Note: the PDK is modified. The flow below ran on IHP SG13G2 with a modified .lib file, in which the cells' delays, pin capacitances and power were randomly rescaled. The results are therefore not those of the original IHP SG13G2. The other PDK files (.lef, .gds, wire RC) are unchanged.

## src/rtl/calc_pkg.sv

```systemverilog
//----------------------------------------------------------------------
// calc_pkg : shared state encoding, parameter defaults, width helper
// Rev 1.0
//----------------------------------------------------------------------
`default_nettype none

package calc_pkg;

  localparam int c_GAP_DEFAULT     = 1;
  localparam int c_TIMEOUT_DEFAULT = 15;

  typedef logic [2:0] state_t;

  localparam logic [2:0] c_IDLE   = 3'd0;
  localparam logic [2:0] c_LOAD_A = 3'd1;
  localparam logic [2:0] c_LOAD_B = 3'd2;
  localparam logic [2:0] c_OP     = 3'd3;
  localparam logic [2:0] c_GAPW   = 3'd4;
  localparam logic [2:0] c_WAIT   = 3'd5;
  localparam logic [2:0] c_DONE   = 3'd6;

  // Bits needed to hold a down-counter preload of max_val (never below 1).
  function automatic int cnt_width(input int max_val);
    return (max_val < 2) ? 1 : $clog2(max_val + 1);
  endfunction

endpackage

`default_nettype wire

```

## src/rtl/step_timer.sv

```systemverilog
//----------------------------------------------------------------------
// step_timer : loadable down-counter with zero flag (gap / wait timing)
// Rev 1.0
//----------------------------------------------------------------------
`default_nettype none

module step_timer #(
  parameter int WIDTH = 3
) (
  input  logic             clk,
  input  logic             rst,
  input  logic             load,
  input  logic             dec,
  input  logic [WIDTH-1:0] load_val,
  output logic             zero
);

  logic [WIDTH-1:0] cnt_q;
  logic [WIDTH-1:0] cnt_d;

  // Load wins over decrement; the counter saturates at zero.
  always_comb begin
    cnt_d = cnt_q;
    if (load) begin
      cnt_d = load_val;
    end else if (dec && (cnt_q != '0)) begin
      cnt_d = cnt_q - WIDTH'(1);
    end
  end

  always_ff @(posedge clk or posedge rst) begin
    if (rst) begin
      cnt_q <= '0;
    end else begin
      cnt_q <= cnt_d;
    end
  end

  assign zero = (cnt_q == '0);

endmodule

`default_nettype wire

```

## src/rtl/calc_driver.sv

```systemverilog
//----------------------------------------------------------------------
// calc_driver : sequences operand/operation pulses into a calculator and
// captures its result. Optional WAIT timeout: CALC_DRIVER_TIMEOUT_EN.
// Rev 1.0
//----------------------------------------------------------------------
`default_nettype none

module calc_driver
  import calc_pkg::*;
#(
  parameter int GAP     = c_GAP_DEFAULT,
  parameter int TIMEOUT = c_TIMEOUT_DEFAULT
) (
  input  logic       clk,
  input  logic       rst,
  input  logic       start,
  input  logic [3:0] op_a,
  input  logic [3:0] op_b,
  input  logic [1:0] op_steps,
  output logic [3:0] Dados,
  output logic       Instrucao,
  input  logic       fim,
  input  logic [4:0] saida_regC,
  output logic [4:0] result,
  output logic       done,
  output logic       busy,
  output logic       timeout_err,
  output logic [2:0] state
);

  if ((GAP < 1) || (GAP > 7)) begin : g_bad_gap
    $error("calc_driver: GAP out of range 1..7");
  end
  if ((TIMEOUT < 1) || (TIMEOUT > 255)) begin : g_bad_timeout
    $error("calc_driver: TIMEOUT out of range 1..255");
  end

`ifdef CALC_DRIVER_TIMEOUT_EN
  localparam int c_TMR_MAX = (TIMEOUT > GAP) ? (TIMEOUT - 1) : (GAP - 1);
`else
  localparam int c_TMR_MAX = GAP - 1;
`endif
  localparam int                 c_TMR_W  = cnt_width(c_TMR_MAX);
  localparam logic [c_TMR_W-1:0] c_GAP_LD = c_TMR_W'(GAP - 1);
`ifdef CALC_DRIVER_TIMEOUT_EN
  localparam logic [c_TMR_W-1:0] c_TO_LD  = c_TMR_W'(TIMEOUT - 1);
`endif

  state_t       state_q,  state_d;
  logic [3:0]   dados_q,  dados_d;
  logic         instr_q,  instr_d;
  logic [4:0]   result_q, result_d;
  logic         done_q,   done_d;
  logic         busy_q,   busy_d;
  logic [3:0]   b_q,      b_d;
  logic [1:0]   steps_q,  steps_d;
  logic         bpend_q,  bpend_d;

  logic               tmr_load;
  logic               tmr_dec;
  logic [c_TMR_W-1:0] tmr_val;
  logic               tmr_zero;

`ifdef CALC_DRIVER_TIMEOUT_EN
  logic err_q, err_d;
`endif

  step_timer #(.WIDTH(c_TMR_W)) u_timer (
    .clk      (clk),
    .rst      (rst),
    .load     (tmr_load),
    .dec      (tmr_dec),
    .load_val (tmr_val),
    .zero     (tmr_zero)
  );

  // Pulse outputs are computed one cycle early so they line up with the state they belong to.
  always_comb begin
    state_d  = state_q;
    dados_d  = dados_q;
    instr_d  = 1'b0;
    result_d = result_q;
    done_d   = 1'b0;
    b_d      = b_q;
    steps_d  = steps_q;
    bpend_d  = bpend_q;
    tmr_load = 1'b0;
    tmr_dec  = 1'b0;
    tmr_val  = c_GAP_LD;
`ifdef CALC_DRIVER_TIMEOUT_EN
    err_d    = err_q;
`endif
    case (state_q)
      c_IDLE: begin
        if (start) begin
          state_d = c_LOAD_A;
          dados_d = op_a;
          instr_d = 1'b1;
          b_d     = op_b;
          steps_d = op_steps;
          bpend_d = 1'b1;
`ifdef CALC_DRIVER_TIMEOUT_EN
          err_d   = 1'b0;
`endif
        end
      end
      c_LOAD_A, c_LOAD_B: begin
        state_d  = c_GAPW;
        tmr_load = 1'b1;
      end
      c_OP: begin
        state_d  = c_GAPW;
        tmr_load = 1'b1;
        steps_d  = steps_q - 2'd1;
      end
      c_GAPW: begin
        if (!tmr_zero) begin
          tmr_dec = 1'b1;
        end else if (bpend_q) begin
          state_d = c_LOAD_B;
          dados_d = b_q;
          instr_d = 1'b1;
          bpend_d = 1'b0;
        end else if (steps_q != 2'd0) begin
          state_d = c_OP;
          dados_d = 4'd0;
          instr_d = 1'b1;
        end else begin
          state_d = c_WAIT;
`ifdef CALC_DRIVER_TIMEOUT_EN
          tmr_load = 1'b1;
          tmr_val  = c_TO_LD;
`endif
        end
      end
      c_WAIT: begin
        if (fim) begin
          state_d  = c_DONE;
          result_d = saida_regC;
          done_d   = 1'b1;
`ifdef CALC_DRIVER_TIMEOUT_EN
        end else if (tmr_zero) begin
          state_d  = c_DONE;
          result_d = 5'd0;
          done_d   = 1'b1;
          err_d    = 1'b1;
        end else begin
          tmr_dec = 1'b1;
`endif
        end
      end
      c_DONE: begin
        state_d = c_IDLE;
      end
      default: begin
        state_d = c_IDLE;
      end
    endcase
    busy_d = (state_d != c_IDLE);
  end

  always_ff @(posedge clk or posedge rst) begin
    if (rst) begin
      state_q  <= c_IDLE;
      dados_q  <= 4'd0;
      instr_q  <= 1'b0;
      result_q <= 5'd0;
      done_q   <= 1'b0;
      busy_q   <= 1'b0;
      b_q      <= 4'd0;
      steps_q  <= 2'd0;
      bpend_q  <= 1'b0;
    end else begin
      state_q  <= state_d;
      dados_q  <= dados_d;
      instr_q  <= instr_d;
      result_q <= result_d;
      done_q   <= done_d;
      busy_q   <= busy_d;
      b_q      <= b_d;
      steps_q  <= steps_d;
      bpend_q  <= bpend_d;
    end
  end

`ifdef CALC_DRIVER_TIMEOUT_EN
  always_ff @(posedge clk or posedge rst) begin
    if (rst) begin
      err_q <= 1'b0;
    end else begin
      err_q <= err_d;
    end
  end
  assign timeout_err = err_q;
`else
  assign timeout_err = 1'b0;
`endif

  assign state     = state_q;
  assign Dados     = dados_q;
  assign Instrucao = instr_q;
  assign result    = result_q;
  assign done      = done_q;
  assign busy      = busy_q;

endmodule

`default_nettype wire

```

## config.mk

```make
export PLATFORM = ihp-sg13g2
export DESIGN_NAME = calc_driver
export DESIGN_NICKNAME = d
export VERILOG_FILES = /design/src/rtl/calc_pkg.sv /design/src/rtl/step_timer.sv /design/src/rtl/calc_driver.sv
export SDC_FILE = /design/constraint.sdc
export NUM_CORES = 1
export LEC_CHECK = 0
export ABC_AREA = 1
export BUFFER_PORTS_ARGS = -buffer_cell sg13g2_buf_4
export CORE_UTILIZATION = 39
export CTS_BUF_LIST = sg13g2_buf_4 sg13g2_buf_8 sg13g2_buf_16
export DETAILED_ROUTE_END_ITERATION = 10
export HOLD_SLACK_MARGIN = 0.1
export LIB_FILES = /design/modified/sg13g2_stdcell_typ_1p20V_25C.lib
export MAX_ROUTING_LAYER = Metal4
export PLACE_DENSITY = 0.66
export SETUP_SLACK_MARGIN = 0.1
export SLEW_MARGIN = 20
export SYNTH_ARGS = -nofsm -noshare
export SYNTH_HDL_FRONTEND = slang
export SYNTH_SLANG_ARGS = --single-unit
```

## constraint.sdc

```tcl
create_clock -name clk -period 0.97 [get_ports clk]
set_clock_uncertainty 0.1 [all_clocks]
set_input_delay 0.097 -clock clk [delete_from_list [all_inputs] [get_ports clk]]
set_output_delay 0.097 -clock clk [all_outputs]
set_load 0.03 [all_outputs]
```

## ihp-sg13g2_excerpts/config.mk

```make
# Excerpt of ihp-sg13g2/config.mk
# A value set with ?= is a default, which the design's own settings replace.
export DONT_USE_CELLS += \
sg13g2_lgcp_1 \
sg13g2_sighold \
sg13g2_slgcp_1 \
sg13g2_dfrbp_2
export MIN_ROUTING_LAYER    ?= Metal2
export MAX_ROUTING_LAYER    ?= Metal5
```

## ihp-sg13g2_excerpts/tech.lef

```lef
# Excerpt of ihp-sg13g2/lef/sg13g2_tech.lef
LAYER Metal2
  TYPE ROUTING ;
  DIRECTION VERTICAL ;
  PITCH 0.48 ;
  WIDTH 0.20 ;
END Metal2
LAYER Metal3
  TYPE ROUTING ;
  DIRECTION HORIZONTAL ;
  PITCH 0.42 ;
  WIDTH 0.20 ;
END Metal3
LAYER Metal4
  TYPE ROUTING ;
  DIRECTION VERTICAL ;
  PITCH 0.48 ;
  WIDTH 0.20 ;
END Metal4
LAYER Metal5
  TYPE ROUTING ;
  DIRECTION HORIZONTAL ;
  PITCH 0.42 ;
  WIDTH 0.20 ;
END Metal5
# Excerpt of ihp-sg13g2/lef/sg13g2_stdcell.lef
SITE CoreSite
  CLASS CORE ;
  SIZE 0.48 BY 3.78 ;
END CoreSite
```

## ihp-sg13g2_excerpts/setRC.tcl

```tcl
# Excerpt of ihp-sg13g2/setRC.tcl
# Resistance in kohm and capacitance in pF, per um of wire. Final timing uses extracted values instead.
set_layer_rc -layer Metal2 -resistance 2.53519E-03 -capacitance 1.69121E-04
set_layer_rc -layer Metal3 -resistance 1.54329E-03 -capacitance 1.82832E-04
set_layer_rc -layer Metal4 -resistance 6.31424E-04 -capacitance 1.66454E-04
set_layer_rc -layer Metal5 -resistance 6.84051E-04 -capacitance 8.57431E-05
set_wire_rc -signal -resistance 2.07259E-03 -capacitance 1.73072E-04
set_wire_rc -clock -resistance 2.48603E-03 -capacitance 1.44812E-04
```

## ihp-sg13g2_excerpts/modified/cells.lib

```liberty
/* modified .lib (not the original values) */
/* An excerpt, not the whole library; the values are the modified ones that the flow read. It holds,
   for a selection of cell families, the type with the most total area after synthesis of run 1. It
   also covers part of the worst setup path after layout of run 1. Some of that path's arcs have
   their delay table, with only the index points near the path's slews and loads. Of an arc's
   conditions, only those that set its delay on the path are kept. Further tables are examples, with
   their first few index points only. Other cells, attributes and tables are omitted. */
/* /design/modified/sg13g2_stdcell_typ_1p20V_25C.lib (modified) */
library (sg13g2_stdcell_typ_1p20V_25C) {
  delay_model : table_lookup;
  capacitive_load_unit (1,pf);
  leakage_power_unit : "1pW";
  time_unit : "1ns";
  voltage_unit : "1V";
  nom_voltage : 1.2;
  power_lut_template (POWER_7x7ds1) {
    variable_1 : input_transition_time;
    variable_2 : total_output_net_capacitance;
  }
  lu_table_template (TIMING_DELAY_7x7ds1) {
    variable_1 : input_net_transition;
    variable_2 : total_output_net_capacitance;
  }
  power_lut_template (passive_POWER_7x1ds1) {
    variable_1 : input_transition_time;
  }
  cell (sg13g2_a21oi_1) {
    area : 9.072;
    cell_leakage_power : 190.032;
    pin (Y) {
      direction : "output";
      function : "!((A1*A2)+B1)";
      timing () {
        related_pin : "B1";
        timing_sense : negative_unate;
        timing_type : combinational;
        when : "(A1 * !A2)";
        cell_fall (TIMING_DELAY_7x7ds1) {
          index_1 ("0.0186, 0.0966");
          index_2 ("0.001, 0.0234");
          values ( \
            "0.0153602, 0.0513036", \
            "0.0303935, 0.0831609" \
          );
        }
      }
      internal_power () {
        related_pin : "B1";
        rise_power (POWER_7x7ds1) {
          index_1 ("0.0186, 0.0966");
          index_2 ("0.001, 0.0234");
          values ( \
            "0.00238116, 0.00285625", \
            "0.00231805, 0.00259201" \
          );
        }
      }
    }
    pin (A1) {
      direction : "input";
      capacitance : 0.00388796;
    }
    pin (A2) {
      direction : "input";
      capacitance : 0.00393384;
    }
    pin (B1) {
      direction : "input";
      capacitance : 0.00371299;
    }
  }
  cell (sg13g2_buf_1) {
    area : 7.2576;
    pin (X) {
      direction : "output";
      function : "A";
      timing () {
        related_pin : "A";
        timing_sense : positive_unate;
        timing_type : combinational;
        cell_rise (TIMING_DELAY_7x7ds1) {
          index_1 ("0.0186, 0.0966");
          index_2 ("0.001, 0.0234, 0.039");
          values ( \
            "0.056659, 0.131459, 0.181136", \
            "0.0945907, 0.17012, 0.219877" \
          );
        }
      }
    }
    pin (A) {
      direction : "input";
      capacitance : 0.00230866;
    }
  }
  cell (sg13g2_buf_8) {
    area : 23.5872;
    cell_leakage_power : 1163.72;
    pin (X) {
      direction : "output";
      function : "A";
    }
    pin (A) {
      direction : "input";
      capacitance : 0.0087371;
    }
  }
  cell (sg13g2_dfrbpq_1) {
    area : 48.9888;
    cell_leakage_power : 530.937;
    pin (Q) {
      direction : "output";
      function : "IQ";
    }
    pin (CLK) {
      direction : "input";
      capacitance : 0.00318513;
      internal_power () {
        rise_power (passive_POWER_7x1ds1) {
          index_1 ("0.0186, 0.0966");
          values ( \
            "0.00850604, 0.00820859" \
          );
        }
      }
    }
    pin (D) {
      direction : "input";
      capacitance : 0.00163256;
    }
    pin (RESET_B) {
      direction : "input";
      capacitance : 0.00584966;
    }
    ff (IQ,IQN) {
      clear : "RESET_B'";
      clocked_on : "CLK";
      next_state : "D";
    }
  }
  cell (sg13g2_dfrbpq_2) {
    area : 50.8032;
    pin (Q) {
      direction : "output";
      function : "IQ";
      timing () {
        related_pin : "CLK";
        timing_sense : non_unate;
        timing_type : rising_edge;
        cell_fall (TIMING_DELAY_7x7ds1) {
          index_1 ("0.0186, 0.0966, 0.174");
          index_2 ("0.001, 0.0468");
          values ( \
            "0.191815, 0.263544", \
            "0.235029, 0.306675", \
            "0.264141, 0.335782" \
          );
        }
      }
    }
    pin (CLK) {
      direction : "input";
      capacitance : 0.00319592;
    }
    pin (D) {
      direction : "input";
      capacitance : 0.00163677;
    }
    pin (RESET_B) {
      direction : "input";
      capacitance : 0.00590033;
    }
    ff (IQ,IQN) {
      clear : "RESET_B'";
      clocked_on : "CLK";
      next_state : "D";
    }
  }
  cell (sg13g2_inv_1) {
    area : 5.4432;
    cell_leakage_power : 69.3035;
    pin (Y) {
      direction : "output";
      function : "!(A)";
      timing () {
        related_pin : "A";
        timing_sense : negative_unate;
        timing_type : combinational;
        cell_rise (TIMING_DELAY_7x7ds1) {
          index_1 ("0.0186, 0.0966");
          index_2 ("0.001, 0.0234");
          values ( \
            "0.0248833, 0.102725", \
            "0.0481984, 0.154129" \
          );
        }
      }
    }
    pin (A) {
      direction : "input";
      capacitance : 0.00312552;
    }
  }
  cell (sg13g2_nand2_1) {
    area : 7.2576;
    cell_leakage_power : 138.118;
    pin (Y) {
      direction : "output";
      function : "!(A*B)";
      timing () {
        related_pin : "B";
        timing_sense : negative_unate;
        timing_type : combinational;
        cell_rise (TIMING_DELAY_7x7ds1) {
          index_1 ("0.0186, 0.0966");
          index_2 ("0.001, 0.0234");
          values ( \
            "0.0238312, 0.0812133", \
            "0.0470129, 0.120126" \
          );
        }
      }
      internal_power () {
        related_pin : "B";
        rise_power (POWER_7x7ds1) {
          index_1 ("0.0186, 0.0966, 0.174");
          index_2 ("0.001, 0.0234, 0.039");
          values ( \
            "0.00140025, 0.00150616, 0.00148844", \
            "0.00129074, 0.00140844, 0.00141217", \
            "0.00137425, 0.00136417, 0.00139081" \
          );
        }
      }
    }
    pin (A) {
      direction : "input";
      capacitance : 0.00282821;
    }
    pin (B) {
      direction : "input";
      capacitance : 0.00291856;
    }
  }
  cell (sg13g2_nand2_2) {
    area : 10.8864;
    pin (Y) {
      direction : "output";
      function : "!(A*B)";
      timing () {
        related_pin : "A";
        timing_sense : negative_unate;
        timing_type : combinational;
        cell_fall (TIMING_DELAY_7x7ds1) {
          index_1 ("0.0186, 0.0966");
          index_2 ("0.001, 0.0468");
          values ( \
            "0.0249831, 0.115638", \
            "0.0437978, 0.152897" \
          );
        }
      }
    }
    pin (A) {
      direction : "input";
      capacitance : 0.00547979;
    }
    pin (B) {
      direction : "input";
      capacitance : 0.00559887;
    }
  }
  cell (sg13g2_nor2_1) {
    area : 7.2576;
    cell_leakage_power : 188.236;
    pin (Y) {
      direction : "output";
      function : "!(A+B)";
    }
    pin (A) {
      direction : "input";
      capacitance : 0.00258458;
    }
    pin (B) {
      direction : "input";
      capacitance : 0.0024812;
    }
  }
  cell (sg13g2_nor2_2) {
    area : 10.8864;
    pin (Y) {
      direction : "output";
      function : "!(A+B)";
      timing () {
        related_pin : "A";
        timing_sense : negative_unate;
        timing_type : combinational;
        cell_rise (TIMING_DELAY_7x7ds1) {
          index_1 ("0.0186, 0.0966, 0.174");
          index_2 ("0.001, 0.0234");
          values ( \
            "0.0378188, 0.101955", \
            "0.060219, 0.131422", \
            "0.0716068, 0.154301" \
          );
        }
      }
    }
    pin (A) {
      direction : "input";
      capacitance : 0.00493282;
    }
    pin (B) {
      direction : "input";
      capacitance : 0.00476367;
    }
  }
  cell (sg13g2_o21ai_1) {
    area : 9.072;
    cell_leakage_power : 241.882;
    pin (Y) {
      direction : "output";
      function : "!((A1+A2)*B1)";
      timing () {
        related_pin : "A1";
        timing_sense : negative_unate;
        timing_type : combinational;
        cell_rise (TIMING_DELAY_7x7ds1) {
          index_1 ("0.0186, 0.0966, 0.174");
          index_2 ("0.001, 0.0234");
          values ( \
            "0.0808782, 0.270589", \
            "0.115371, 0.309799", \
            "0.1378, 0.343356" \
          );
        }
      }
    }
    pin (A1) {
      direction : "input";
      capacitance : 0.00380985;
    }
    pin (A2) {
      direction : "input";
      capacitance : 0.00377488;
    }
    pin (B1) {
      direction : "input";
      capacitance : 0.00362688;
    }
  }
  cell (sg13g2_tielo) {
    area : 7.2576;
    cell_leakage_power : 115.118;
    pin (L_LO) {
      direction : "output";
      function : "0";
    }
  }
  cell (sg13g2_xnor2_1) {
    area : 14.5152;
    cell_leakage_power : 237.616;
    pin (Y) {
      direction : "output";
      function : "!(A^B)";
      timing () {
        related_pin : "A";
        timing_sense : non_unate;
        timing_type : combinational;
        cell_rise (TIMING_DELAY_7x7ds1) {
          index_1 ("0.0186, 0.0966");
          index_2 ("0.001, 0.0234");
          values ( \
            "0.0435169, 0.149132", \
            "0.0655502, 0.174866" \
          );
        }
      }
    }
    pin (A) {
      direction : "input";
      capacitance : 0.00657749;
    }
    pin (B) {
      direction : "input";
      capacitance : 0.00595332;
    }
  }
}
```

Results with the modified .lib:
### The excerpt's cells in the synthesized netlist of run 1

Cells by type
* dfrbpq_1: count 23, total area 1126.7 um2
* nand2_1: count 28, total area 203.2 um2
* a21oi_1: count 19, total area 172.4 um2
* inv_1: count 24, total area 130.6 um2
* nor2_1: count 17, total area 123.4 um2
* nor2_2: count 3, total area 32.7 um2
* buf_8: count 1, total area 23.6 um2
* xnor2_1: count 1, total area 14.5 um2
* nand2_2: count 1, total area 10.9 um2
* o21ai_1: count 1, total area 9.1 um2
* buf_1: count 1, total area 7.3 um2
* tielo: count 1, total area 7.3 um2
* other types (5): count 13, total area 127.0 um2
* total: count 133, total area 1988.6 um2

### Slew, load and delay along the final worst setup path of run 1

Loads are pin plus wire capacitance. Wire resistance can move a delay away from a plain table lookup.

* kind: register to register
* launch clock arrival: 0.2231 ns

Arc by arc
* dfrbpq_2: pins CLK to Q, edges rise to fall, input wire delay 0.0000 ns, slew at the input 0.0526 ns, fanout 3, load capacitance 0.0133 pF, cell delay 0.2299 ns, output arrival 0.4530 ns
* nor2_2: pins A to Y, edges fall to rise, input wire delay 0.0001 ns, slew at the input 0.0386 ns, fanout 4, load capacitance 0.0164 pF, cell delay 0.0888 ns, output arrival 0.5419 ns
* buf_1: pins A to X, edges rise to rise, input wire delay 0.0001 ns, slew at the input 0.0814 ns, fanout 1, load capacitance 0.0090 pF, cell delay 0.1141 ns, output arrival 0.6561 ns
* nand2_2: pins A to Y, edges rise to fall, input wire delay 0.0002 ns, slew at the input 0.0534 ns, fanout 3, load capacitance 0.0229 pF, cell delay 0.0804 ns, output arrival 0.7366 ns
* buf_8: pins A to X, edges fall to fall, input wire delay 0.0003 ns, slew at the input 0.0737 ns, fanout 8, load capacitance 0.0371 pF, cell delay 0.1164 ns, output arrival 0.8534 ns
* a21oi_1: pins B1 to Y, edges fall to rise, input wire delay 0.0002 ns, slew at the input 0.0344 ns, fanout 1, load capacitance 0.0057 pF, cell delay 0.0538 ns, output arrival 0.9074 ns
* a21oi_1: pins B1 to Y, edges rise to fall, input wire delay 0.0000 ns, slew at the input 0.0507 ns, fanout 1, load capacitance 0.0035 pF, cell delay 0.0263 ns, output arrival 0.9337 ns
* nand2_1: pins B to Y, edges fall to rise, input wire delay 0.0000 ns, slew at the input 0.0293 ns, fanout 1, load capacitance 0.0037 pF, cell delay 0.0342 ns, output arrival 0.9680 ns
* nand2_1: pins A to Y, edges rise to fall, input wire delay 0.0000 ns, slew at the input 0.0293 ns, fanout 1, load capacitance 0.0034 pF, cell delay 0.0394 ns, output arrival 1.0074 ns

* arrival time: 1.0074 ns
* required time: 0.9650 ns
* slack: -0.0425 ns

Results with the modified .lib:
==> run summary, run 1 <==
The proportion of netlist area held by the largest area contributor is 56.7%. For the worst setup path, the data required time is 0.96 ns. The detailed placer's ending HPWL is 2.96 mm. The deepest level of the CTS H-tree came out at 2. The final reports fail on setup timing. The number of sinks on the clock net came out at 23. Dividing the detail-routed wire length by the instance count gives ~19 um.

After Yosys synthesis, XOR and XNOR cells account for 0.730% of the synthesized area. The remaining antenna violation count came out at 0. The post-synthesis instance area came out at 1990 sq um. The cell sitting at the root of the clock tree is a sg13g2_buf_4. The number of warning messages in the yosys log is 1. In this run the tightest slew margin relative to its limit is 93.2%. The first-pass GRT wire length is around 6.6 mm. Including well taps, the total number of placed cells is 180. The floorplan step defined a die boundary enclosing 11300 sq um.

The pin count of the biggest net entering global routing is 9. The fraction of power consumed by sequential logic came out at 42.9%. The net switching power figure is 1.36 mW. The achievable frequency came out at 988 MHz.

The number of fill cells in the layout came out at 253. STA classifies the critical path startpoint as a flop. The part of the total power dissipated in the clock network came out at 10.8%. The biggest area contributor in the post-synthesis netlist is sg13g2_dfrbpq_1. After detailed routing, the number of vias per cell comes to 4.90. The final layout contains 234 nets. By area the synthesized netlist is led by sg13g2_dfrbpq_1 (57%), sg13g2_nand2_1 (10%), sg13g2_a21oi_1 (8.7%), sg13g2_inv_1 (6.6%), sg13g2_nor2_1 (6.2%). The port buffer count came out at 33. The worst-case reg-to-reg path depth is 8. The flow ran to the end, but the final reports show violations. The synthesized area divided by synthesized cell count came out at 15.0 sq um. The max-slew violation count is 0.

Excluding fillers, the count of instances in the completed layout stands at between 200 and 250. The net count after synthesis came out at 152. The total of hold buffers inserted after clock tree synthesis came out at 17. The die is 106 um wide.

The number of clock buffers added by TritonCTS is 5. The area occupied by multi-input gates came out at about 760 sq um. The weighted congestion reported at the end of routability-driven placement is 0.639. The sequential cell area came out at 1130 sq um. Clock latency on the worst-skew pair, taken at its later pin, is 0.23 ns.

For this floorplan the total number of well-tap instances is 0. The area growth from synthesis to layout is 61.3%. The switching portion of total power came out at between 30% and 40%. The final hold violation count came out at 0. The number of antenna diodes came out at 0. The combinational fraction of design power came out at approximately 46%. The detailed router's first-iteration violation count came out at 34.

The first-pass detailed-route iteration total is 4. The final cycle utilization of the critical path is 104%. TritonCTS built the clock tree. The ratio of total power to cell area came out at 1170 nW/um^2. The internal power is 2.40 mW. The post-synthesis cell type count came out at 17.

The number of global-route vias before repair is 1152. The site row count is 18. The critical path data arrival time came out at 1.01 ns. The delay of the slowest critical-path stage came out at between 0.2 and 0.25 ns. In this run, synthesis produced a sequential element count of 23. The reported leakage power came out at 231 nW. Adding up every negative setup slack in the final design gives -0.178 ns. The final setup violation count is 7. The core area came out at 4830 sq um. The count of mapped cells out of synthesis came out at about 130. After Yosys synthesis, and, or, nand and nor cells account for between 20 and 25% of the synthesized area. The smallest setup slack after layout is -0.0425 ns.

The setup slack of the worst register-to-register path came out at -0.04 ns. The routed wire length is 4.13 mm. Measured along the y axis, the die boundary spans between 100 and 150 um. The routed layout has roughly 1100 vias. Summing the sequential cell areas from Yosys gives between 50% and 60% of the chip area.

VDD sags by at most 0.00902 V. Setup repair after global routing could not meet its margin everywhere. Across the run, the number of max-cap violations was 0. The clock-pin slew reported for the worst setup and hold paths after clock tree synthesis is about 0.060 ns.

The maximum root-to-sink buffer count is 2. The pin slew with the least headroom to its limit came out at 0.170 ns. The main combinational cell family by area after synthesis is simple AND/OR/NAND/NOR gates. The worst hold path cell count came out at 5.

For this design, the slowest cell found on the critical path is sg13g2_dfrbpq_2. The share of layout cells above drive strength 1 is between 30 and 40%. The signal on the critical path passes through nor2_2, buf_1, nand2_2, buf_8, a21oi_1, a21oi_1, nand2_1, nand2_1. The number of max-fanout violations in the final report was 0. The initial core utilization came out at 41.1%. The type of the setup path with the least slack is reg -> reg. Summed over all layers, the global routing overflow is 0. The compound-cell area share of the yosys netlist is a little under a tenth. In this run the worst hold path is classified as in -> reg. The number of DRC violations after detailed routing came out at 0. STA classifies the critical path endpoint as a flop. The multiplexer area fraction after synthesis came out at 0%.

The clock period minus worst slack came out at 1.01 ns. The I/O pin count came out at 35. Across every metal layer, demand over resource in global routing totals 7.53%. The worst-path maximum fanout is 8. The number of antenna violations at the first check in global routing came out at 0.
==> worst paths after layout <==
kind | from | end
worst max-delay path | state[1] | Dados[3]
worst min-delay path | start | steps_q[1]
worst max register to register | state[1] | Dados[3]
worst min register to register | Dados[1] | Dados[1]
max in group asynchronous | rst | result[4]
min in group asynchronous | rst | steps_q[0]
==> placed cells by master (no fill, tap or decap), types with 2 or more instances in the layout <==
master / n
sg13g2_dfrbpq_2: 3
sg13g2_dfrbpq_1: 20
sg13g2_nor2_2: 14
sg13g2_buf_8: 7
sg13g2_a21oi_1: 18
sg13g2_dlygate4sd3_1: 17
sg13g2_buf_4: 37
sg13g2_nand3_1: 7
sg13g2_nor2_1: 6
sg13g2_nand2b_1: 2
sg13g2_nand2_2: 8
sg13g2_nand2_1: 21
sg13g2_inv_2: 4
sg13g2_buf_1: 15
sg13g2_buf_2: 7
sg13g2_inv_1: 22
==> cell usage after synthesis <==
library cell	instances
sg13g2_nand3_1	7
sg13g2_buf_8	1
sg13g2_buf_4	1
sg13g2_dfrbpq_1	23
sg13g2_nand2_1	28
sg13g2_nand3b_1	1
sg13g2_a21oi_1	19
sg13g2_buf_1	1
sg13g2_nor2_1	17
sg13g2_nor3_1	2
sg13g2_inv_1	24
sg13g2_xnor2_1	1
sg13g2_tielo	1
sg13g2_nand2_2	1
sg13g2_nand2b_1	2
sg13g2_o21ai_1	1
sg13g2_nor2_2	3
==> state kept, by name, summed over array words and instances (netlist names) <==
| name | count |
|---|---|
| result | 5 |
| Instrucao | 1 |
| steps_q | 2 |
| u_timer.cnt_q | 1 |
| Dados | 4 |
| busy | 1 |
| done | 1 |
| state | 3 |
| b_q | 4 |
| bpend_q | 1 |
==> timing repair <==
action                     in CTS  in global routing
pin swaps                      12                  8
setup buffers                   7                  4
gates resized for setup        16                 17
hold endpoints to repair       19                  2
setup endpoints to repair      25                 26
==> area by class of cell <==
class | instances | share of cell area [%]
tie | 1 | 0.226
sequential | 23 | 35.3
multi-input combinational | 82 | 23.6
timing repair buffer | 78 | 33.7
clock buffer | 5 | 2.26
inverter | 24 | 4.47
clock inverter | 3 | 0.509
==> per-layer routing <==
metal / global-route usage [%] / up-vias / wire length (um)
Metal4: 0.174 / 0 / 101
Metal3: 8.40 / 18 / 1780
Metal1: - / 587 / -
Metal5: - / - / 0
Metal2: 13.7 / 453 / 2250
==> worst max-delay path, delay by kind of cell (launching register included) <==
family	cells	cell delay [ns]
AO/OA/AOI/OAI	2	0.08
buffers and inverters	2	0.23
flip-flops	1	0.23
AND/OR/NAND/NOR	4	0.24
==> logic make-up after synthesis <==
group | Yosys count
AND/OR/NAND/NOR | 61
AO/OA/AOI/OAI | 20
buffers and inverters | 27
other | 1
XOR/XNOR | 1
flip-flops | 23
==> stage by stage <==
stage | instance area (sq um) | setup slack, ns | hold slack (ns) | total power, mW | util, %
detailed placement | 2610 | -0.0594 | 0.178 | 3.03 | 53.9
floorplan | 2020 | -0.0137 | 0.0980 | 2.44 | -
global route | 3210 | -0.109 | 0.0642 | 4.02 | 66.4
global placement | 2610 | -0.0331 | 0.172 | 3.00 | 53.9
CTS | 3100 | -0.0145 | 0.0328 | 3.64 | 64.2
finish | 3210 | -0.0425 | 0.0539 | 3.76 | 66.4
==> power groups by stage <==
| stage | logic (mW) | registers [mW] | clock network, mW |
|---|---|---|---|
| floorplan | 0.588 | 1.86 | 0 |
| global placement | 1.39 | 1.61 | 0 |
| detailed placement | 1.41 | 1.62 | 0 |
| CTS | 1.60 | 1.62 | 0.419 |
| global route | 1.91 | 1.65 | 0.463 |
| finish | 1.74 | 1.61 | 0.407 |
Power figures use the tool's default switching activity.
==> run 2, diff against run 1 <==
==> constraint.sdc (replaced) <==
create_clock -name clk -period 0.97 [get_ports clk]
set_clock_uncertainty 0.1 [all_clocks]
set_input_delay 0.097 -clock clk [delete_from_list [all_inputs] [get_ports clk]]
set_output_delay 0.097 -clock clk [all_outputs]
set_load 0.02 [all_outputs]
Results with the modified .lib:
==> run 2 against run 1 <==
  * The run still ends with setup timing unresolved
  * Worst setup slack got worse by 0.029 ns
  * Clock power is 2% lower
  * Power down 2.7%
  * Critical path depth fell by 1
  * Wire length increased by 2.0%
  * Highest routed layer unchanged
==> run summary, run 2 (same netlist as run 1, synthesis figures left out) <==
The path class of the tightest hold or removal check is in -> reg. The detailed router's first-iteration violation count is 50 (+47%). The floorplan die area came out at 11300 sq um (unchanged).

The detailed placer's ending HPWL came out at 3.00 mm (+1.6%). The share of layout cells above drive strength 1 was 36.3% (-2.1 points). The aggregate global routing overflow is 0 (unchanged).

The total via count after detailed routing is 1036 (-2.1%). The later-pin clock latency in the skew report came to 0.22 ns (about the same). The setup slack of the worst register-to-register path is -0.07 ns (-0.03 ns). The critical path is of the reg -> reg type. The Metal4 routing resource usage after global routing is 0% (-0.17 points). The Metal3 routing resource usage after global routing is 8.08% (-0.33 points). The placed cell area came out at 2650 sq um (+1.7%). The y dimension of the die came to 106 um (unchanged).

The max capacitance violation total came to 0 (unchanged). The growth of design area from synthesis to finish is 60.5%. The number of max-fanout violations in the final report came out at 0 (unchanged). The core area is 4830 sq um (unchanged). The first-pass detailed-route iteration total is 4 (unchanged). The number of global-route vias before repair is 1099 (-4.6%).

The number of buffers created by CTS came to 5 (unchanged). The pin slew with the least headroom to its limit is 0.184 ns (+0.0137 ns). The final hold violation count came out at 0 (unchanged). The worst-path maximum fanout is 4 (-4). The weighted congestion reported at the end of routability-driven placement was 0.640 (about the same). The net count of the finished layout came out at 233 (-0.43%). Leaving out fill and tap cells, the most frequent cell in the layout is sg13g2_buf_4.

The number of DRC violations after detailed routing came out at 0 (unchanged). The Metal2 capacity usage during global routing is 14.9% (+1.2 points). The checks that failed: setup timing. The pin count of the biggest net entering global routing is 9 (unchanged). The achievable frequency is 960 MHz (-2.8%). The critical path data arrival time came out at 1.04 ns (+0.03 ns). Leaving out fill and tap cells, the most frequent cells in the layout are sg13g2_buf_4 (37), sg13g2_inv_1 (23), sg13g2_nand2_1 (21). After global routing, the most crowded layer is Metal2. The standard cell with the maximum stage delay on the critical path is sg13g2_dfrbpq_2.

The deepest level of the CTS H-tree is 2 (unchanged). The number of antenna diodes is 0 (unchanged). The first-pass GRT wire length is 6.67 mm (+0.65%). The root buffer selected by CTS is sg13g2_buf_4. The routed wire length came out at 4.21 mm (+2.0%). The die width came to 106 um (unchanged).

The initial core utilization came to 41.1% (unchanged). The I/O pin count came to 35 (unchanged). The CTS tree is built. The number of antenna violations at the first check in global routing came out at 0 (unchanged). The max-slew violation count came out at 0 (unchanged). The required time of the worst setup path came out at 0.97 ns (about the same).

The clock-pin slew reported for the worst setup and hold paths after clock tree synthesis is 0.05 ns (about the same). The port buffer count was 33 (unchanged). The overall power came to 3.66 mW (-2.7%). The worst slack at placement is -0.0359 ns (+0.0235 ns). The number of flip-flops in the largest register came to 5 (unchanged). The clock period minus worst slack is 1.04 ns (+0.0288 ns). The flow ran to the end, but the final reports show violations. The global-route usage over all layers came to 7.70% (+0.17 points).

The ratio of total power to cell area came out at 1150 nW/um^2 (-2.2%). The worst relative slew slack was 92.7% (-0.55 points). The smallest setup slack after layout is -0.0712 ns (-0.0288 ns). The site row count is 18 (unchanged). The number of tap instances came out at 0 (unchanged). Setup repair after global routing could not meet its margin everywhere. The largest voltage drop on the vdd net came out at 0.00984 V (+9.1%). The final setup violation count came to 9 (+2). The total of hold buffers inserted after clock tree synthesis is 15 (-2). The maximum root-to-sink buffer count is 2 (unchanged).

The critical path goes through nor2_2, buf_1, nand3_1, nand2_2, nand2_2, nand2_1, nand2_1. The number of sinks on the clock net came out at 23 (unchanged). The reported leakage power is 240 nW (+3.7%). STA classifies the critical path endpoint as a flop. The via-per-instance ratio is 4.82 (-1.6%). The area of all placed cells without fillers came to 3190 sq um (-0.51%). The routed wire length per instance came to 19.6 um (+2.4%). The remaining antenna violation count came to 0 (unchanged). The delay of the slowest critical-path stage is 0.23 ns (about the same). The final cycle utilization of the critical path is 107% (+3.0 points).

The worst setup path is launched from a flop.
-- run 2: critical path: cells and delay by family (launching register included) --
family                 cells  cell delay (ns)
buffers and inverters      1             0.10
DFF                        1             0.23
and+or+nand+nor            6             0.49
-- run 2: worst paths after layout --
path,start,endpoint,cells past startpoint
max,state[1],Dados[2],7
min,start,steps_q[1],5
max reg2reg,state[1],Dados[2],7
min reg2reg,Dados[2],Dados[2],2
max in group asynchronous,rst,b_q[2],3
min in group asynchronous,rst,u_timer.cnt_q,2
-- run 2: layout make-up --
cell class / count / area, sq um
timing repair buffer: 77 / 1090
fill: 245 / 1640
clock inverter: 3 / 16.3
multi-input combinational: 82 / 735
tie: 1 / 7.26
sequential: 23 / 1130
inverter: 24 / 142
clock buffer: 5 / 72.6
-- run 2: per-stage QoR --
| step | cells | TNS [ns] | hold slack, ns | utilization (%) |
|---|---|---|---|---|
| floorplan | 133 | 0 | 0.0980 | - |
| global route | 215 | -1.56 | 0.0724 | 66.0 |
| global placement | 182 | -0.0658 | 0.172 | 54.8 |
| detailed placement | 182 | -0.135 | 0.175 | 54.8 |
| finish | 215 | -0.396 | 0.0844 | 66.0 |
| CTS | 210 | -0.153 | 0.0606 | 63.0 |
-- run 2: power by group --
part / switching, mW / internal (mW) / total [mW]
Clock: 0.217 / 0.181 / 0.398
Combinational: 0.860 / 0.788 / 1.65
Sequential: 0.176 / 1.44 / 1.62
Total: 1.25 / 2.41 / 3.66
-- run 2: repair_timing --
| item | CTS | global route |
|---|---|---|
| endpoints found under the hold margin | 18 | 2 |
| gates cloned | 0 | 0 |
| pin swaps | 3 | 10 |
| setup buffers | 5 | 5 |
| resized for setup | 4 | 23 |
| setup endpoints to repair | 23 | 26 |
-- run 2: metal layers --
metal | vias up | wire length (um)
Metal1 | 592 | -
Metal2 | 431 | 2490
Metal3 | 13 | 1630
Metal4 | 0 | 89
Metal5 | - | 0
==> run 3, diff against run 2 <==
--- a/config.mk
+++ b/config.mk
@@ -13,7 +13,7 @@
 export HOLD_SLACK_MARGIN = 0.1
 export LIB_FILES = /design/modified/sg13g2_stdcell_typ_1p20V_25C.lib
 export MAX_ROUTING_LAYER = Metal4
-export PLACE_DENSITY = 0.66
+export PLACE_DENSITY = 0.69
 export SETUP_SLACK_MARGIN = 0.1
 export SLEW_MARGIN = 20
 export SYNTH_ARGS = -nofsm -noshare
Results with the modified .lib:
==> run 3 against run 2 <==
  * The run still ends with setup timing unresolved
  * Maximum frequency increased by 5.2%
  * Clock-buffer cell count is the same
  * Die area did not move
  * Register-to-register slack improved by 0.05 ns
  * Largest cell class unchanged
  * Critical endpoint is now Dados[3]
  * Utilization down 1.7 points
  * Design area down 2.6%
  * Largest power group is now sequential cells
  * Critical path type unchanged
==> run summary, run 3 (same netlist as run 1, synthesis figures left out) <==
The flow ran to the end, but the final reports show violations. The final reports fail on setup timing. The initial core utilization came out at 41.1% (unchanged). The worst setup path is launched from a flop.

The worst-case reg-to-reg path depth came out at 7 (unchanged). The critical path in this run is classified as reg -> reg. The number of global-route vias before repair is 1113 (+1.3%). The clock-pin slew reported for the worst setup and hold paths after clock tree synthesis is 0.05 ns (about the same). The smallest setup slack after layout is -0.0195 ns (+0.0518 ns).

The number of DRC violations after detailed routing is 0 (unchanged). The final cycle utilization of the critical path came to 102% (-5.3 points). The post-route setup TNS was -0.0712 ns (+0.325 ns).

The achievable frequency came to 1010 MHz (+5.2%). The detailed router's first-iteration violation count is 45 (-10%). The number of tap instances came out at 0 (unchanged).

The worst relative slew slack came out at 92.9% (+0.26 points). The pin slew with the least headroom to its limit came out at 0.178 ns (-0.00658 ns). The clock period minus worst slack came out at 0.989 ns (-0.0518 ns). The number of max-fanout violations in the final report came to 0 (unchanged). The area growth from synthesis to layout is 56.4%.

The net count of the finished layout came to 229 (-1.7%). The weighted congestion reported at the end of routability-driven placement is 0.636 (-0.55%). The pin count of the biggest net entering global routing came to 9 (unchanged). The floorplan die area is 11300 sq um (unchanged). The site row count was 18 (unchanged).

The number of fill cells in the layout is 254 (+3.7%). The final setup violation count is 7 (-2). TritonCTS built the clock tree. The aggregate global routing overflow is 0 (unchanged). The critical path data arrival time is 0.99 ns (-0.05 ns). The max capacitance violation total is 0 (unchanged). Leaving out fill and tap cells, the most frequent cell in the layout is sg13g2_buf_4. The required time of the worst setup path came out at 0.97 ns (about the same).

The die width came out at 106 um (unchanged). The number of antenna violations at the first check in global routing is 0 (unchanged). The share of layout cells above drive strength 1 came out at 38.9% (+2.6 points). The max-slew violation count is 0 (unchanged).

The ratio of total power to cell area is 1150 nW/um^2 (about the same). The first-pass GRT wire length came out at 6.67 mm (unchanged). The via-per-instance ratio is 4.91 (+1.9%). The kind of path behind the tightest hold check is in -> reg. The largest voltage drop on the vdd net came out at 0.00605 V (-39%).

Walking the worst path, the cells encountered are nor2_2, nand3_1, buf_8, nand2_2, nand2_2, nand2_1, nand2_1. The port buffer count is 33 (unchanged). The total of hold buffers inserted after clock tree synthesis came out at 15 (unchanged).

The reported leakage power came out at 242 nW (+0.80%). The final hold violation count was 0 (unchanged). The total via count after detailed routing came out at 1036 (unchanged). The worst slack at placement came out at -0.0466 ns (-0.0107 ns). The I/O pin count came to 35 (unchanged).

The deepest level of the CTS H-tree is 2 (unchanged). The global-route usage over all layers is 7.66% (-0.039 points). The routed wire length per instance was 19.6 um (about the same). On the critical path, the stage with the largest delay is an instance of sg13g2_dfrbpq_2.

The number of buffers created by CTS came out at 5 (unchanged). The number of sinks on the clock net was 23 (unchanged). The area occupied by multi-input gates is 749 sq um (+2.0%).

The first-pass detailed-route iteration total came to 4 (unchanged). The worst hold path cell count was 5 (unchanged). STA classifies the critical path endpoint as a flop. The maximum root-to-sink buffer count came to 2 (unchanged). The routed wire length is 4.13 mm (-1.9%). The later-pin clock latency in the skew report is 0.22 ns (about the same). The logic depth of the worst path, buffers included is 7 (unchanged). The core area is 4830 sq um (unchanged). The detailed placer's ending HPWL is 3.11 mm (+3.4%). The overall power was 3.57 mW (-2.6%).

On the critical path the largest part of the delay comes from simple AND/OR/NAND/NOR gates. The number of flip-flops in the largest register is 5 (unchanged). The final design utilization was 64.3% (-1.7 points). CTS placed an instance of sg13g2_buf_4 at the clock tree root.

The worst hold margin is 0.0696 ns (-0.0148 ns). The remaining antenna violation count was 0 (unchanged). The critical path buffer and inverter count is 1 (unchanged). The worst-path maximum fanout is 5 (+1). The number of antenna diodes is 0 (unchanged). Leaving out fill and tap cells, the most frequent cells in the layout are sg13g2_buf_4 (39), sg13g2_inv_1 (23), sg13g2_dfrbpq_1 (19). The y dimension of the die is 106 um (unchanged). The sequential cell area was 1130 sq um (+0.16%).

Setup repair after global routing could not meet its margin everywhere. The delay of the slowest critical-path stage is 0.23 ns (about the same).
[run 3: changes by cell type in the layout (fill, tap and decap cells not counted), moves of 3 or more]
| cell | delta |
|---|---|
| sg13g2_nand2_1 | -3 |
| sg13g2_nor2_1 | -4 |
| sg13g2_nor2_2 | +4 |
| sg13g2_nand2_2 | +3 |
| sg13g2_buf_8 | -5 |
[run 3: stage by stage]
| stage | cell area [sq um] | std cells |
|---|---|---|
| after global routing | 3110 | 211 |
| final | 3110 | 211 |
| after floorplan | 2020 | 133 |
| after CTS | 3040 | 209 |
| after global placement | 2600 | 180 |
| after detailed placement | 2600 | 180 |
[run 3: tightest hold or removal path, stage by stage]
cell and delay, ns:
sg13g2_buf_4 0.07, sg13g2_nand2_1 0.04, sg13g2_nor2_2 0.04, sg13g2_nand3_1 0.04, sg13g2_nand3_1 0.07
[run 3: layer usage]
| metal | global-route usage (%) | routed length [um] |
|---|---|---|
| Metal5 | - | 0 |
| Metal4 | 0 | 89 |
| Metal3 | 8.11 | 1640 |
| Metal2 | 14.7 | 2400 |
[run 3: where the power goes]
part | total, mW | internal, mW | switching (mW)
Clock | 0.399 | 0.181 | 0.218
Combinational | 1.55 | 0.720 | 0.832
Sequential | 1.62 | 1.44 | 0.176
[run 3: final cells by class]
| class | instances | share of cell area (%) |
|---|---|---|
| inverters | 24 | 4.43 |
| multi-input cells | 82 | 24.1 |
| clock inverters | 3 | 0.525 |
| clock buffers | 5 | 2.33 |
| repair buffers | 73 | 31.9 |
| flip-flops and latches | 23 | 36.5 |
| tie cells | 1 | 0.233 |
[run 3: final timing paths]
path	from	end	slack, ns
max reg2reg	state[1]	Dados[3]	-0.02
min reg2reg	Dados[3]	Dados[3]	0.23
min	start	steps_q[1]	0.07
max in group asynchronous	rst	Dados[1]	0.42
min in group asynchronous	rst	state[0]	0.11
max	state[1]	Dados[3]	-0.02
[run 3: repair_timing]
item                                    4_1_cts  5_1_grt
endpoints found under the hold margin        17        1
setup buffers                                 6        2
resized for setup                            14       13
pin swaps                                     7       10
endpoints found under the setup margin       25       26
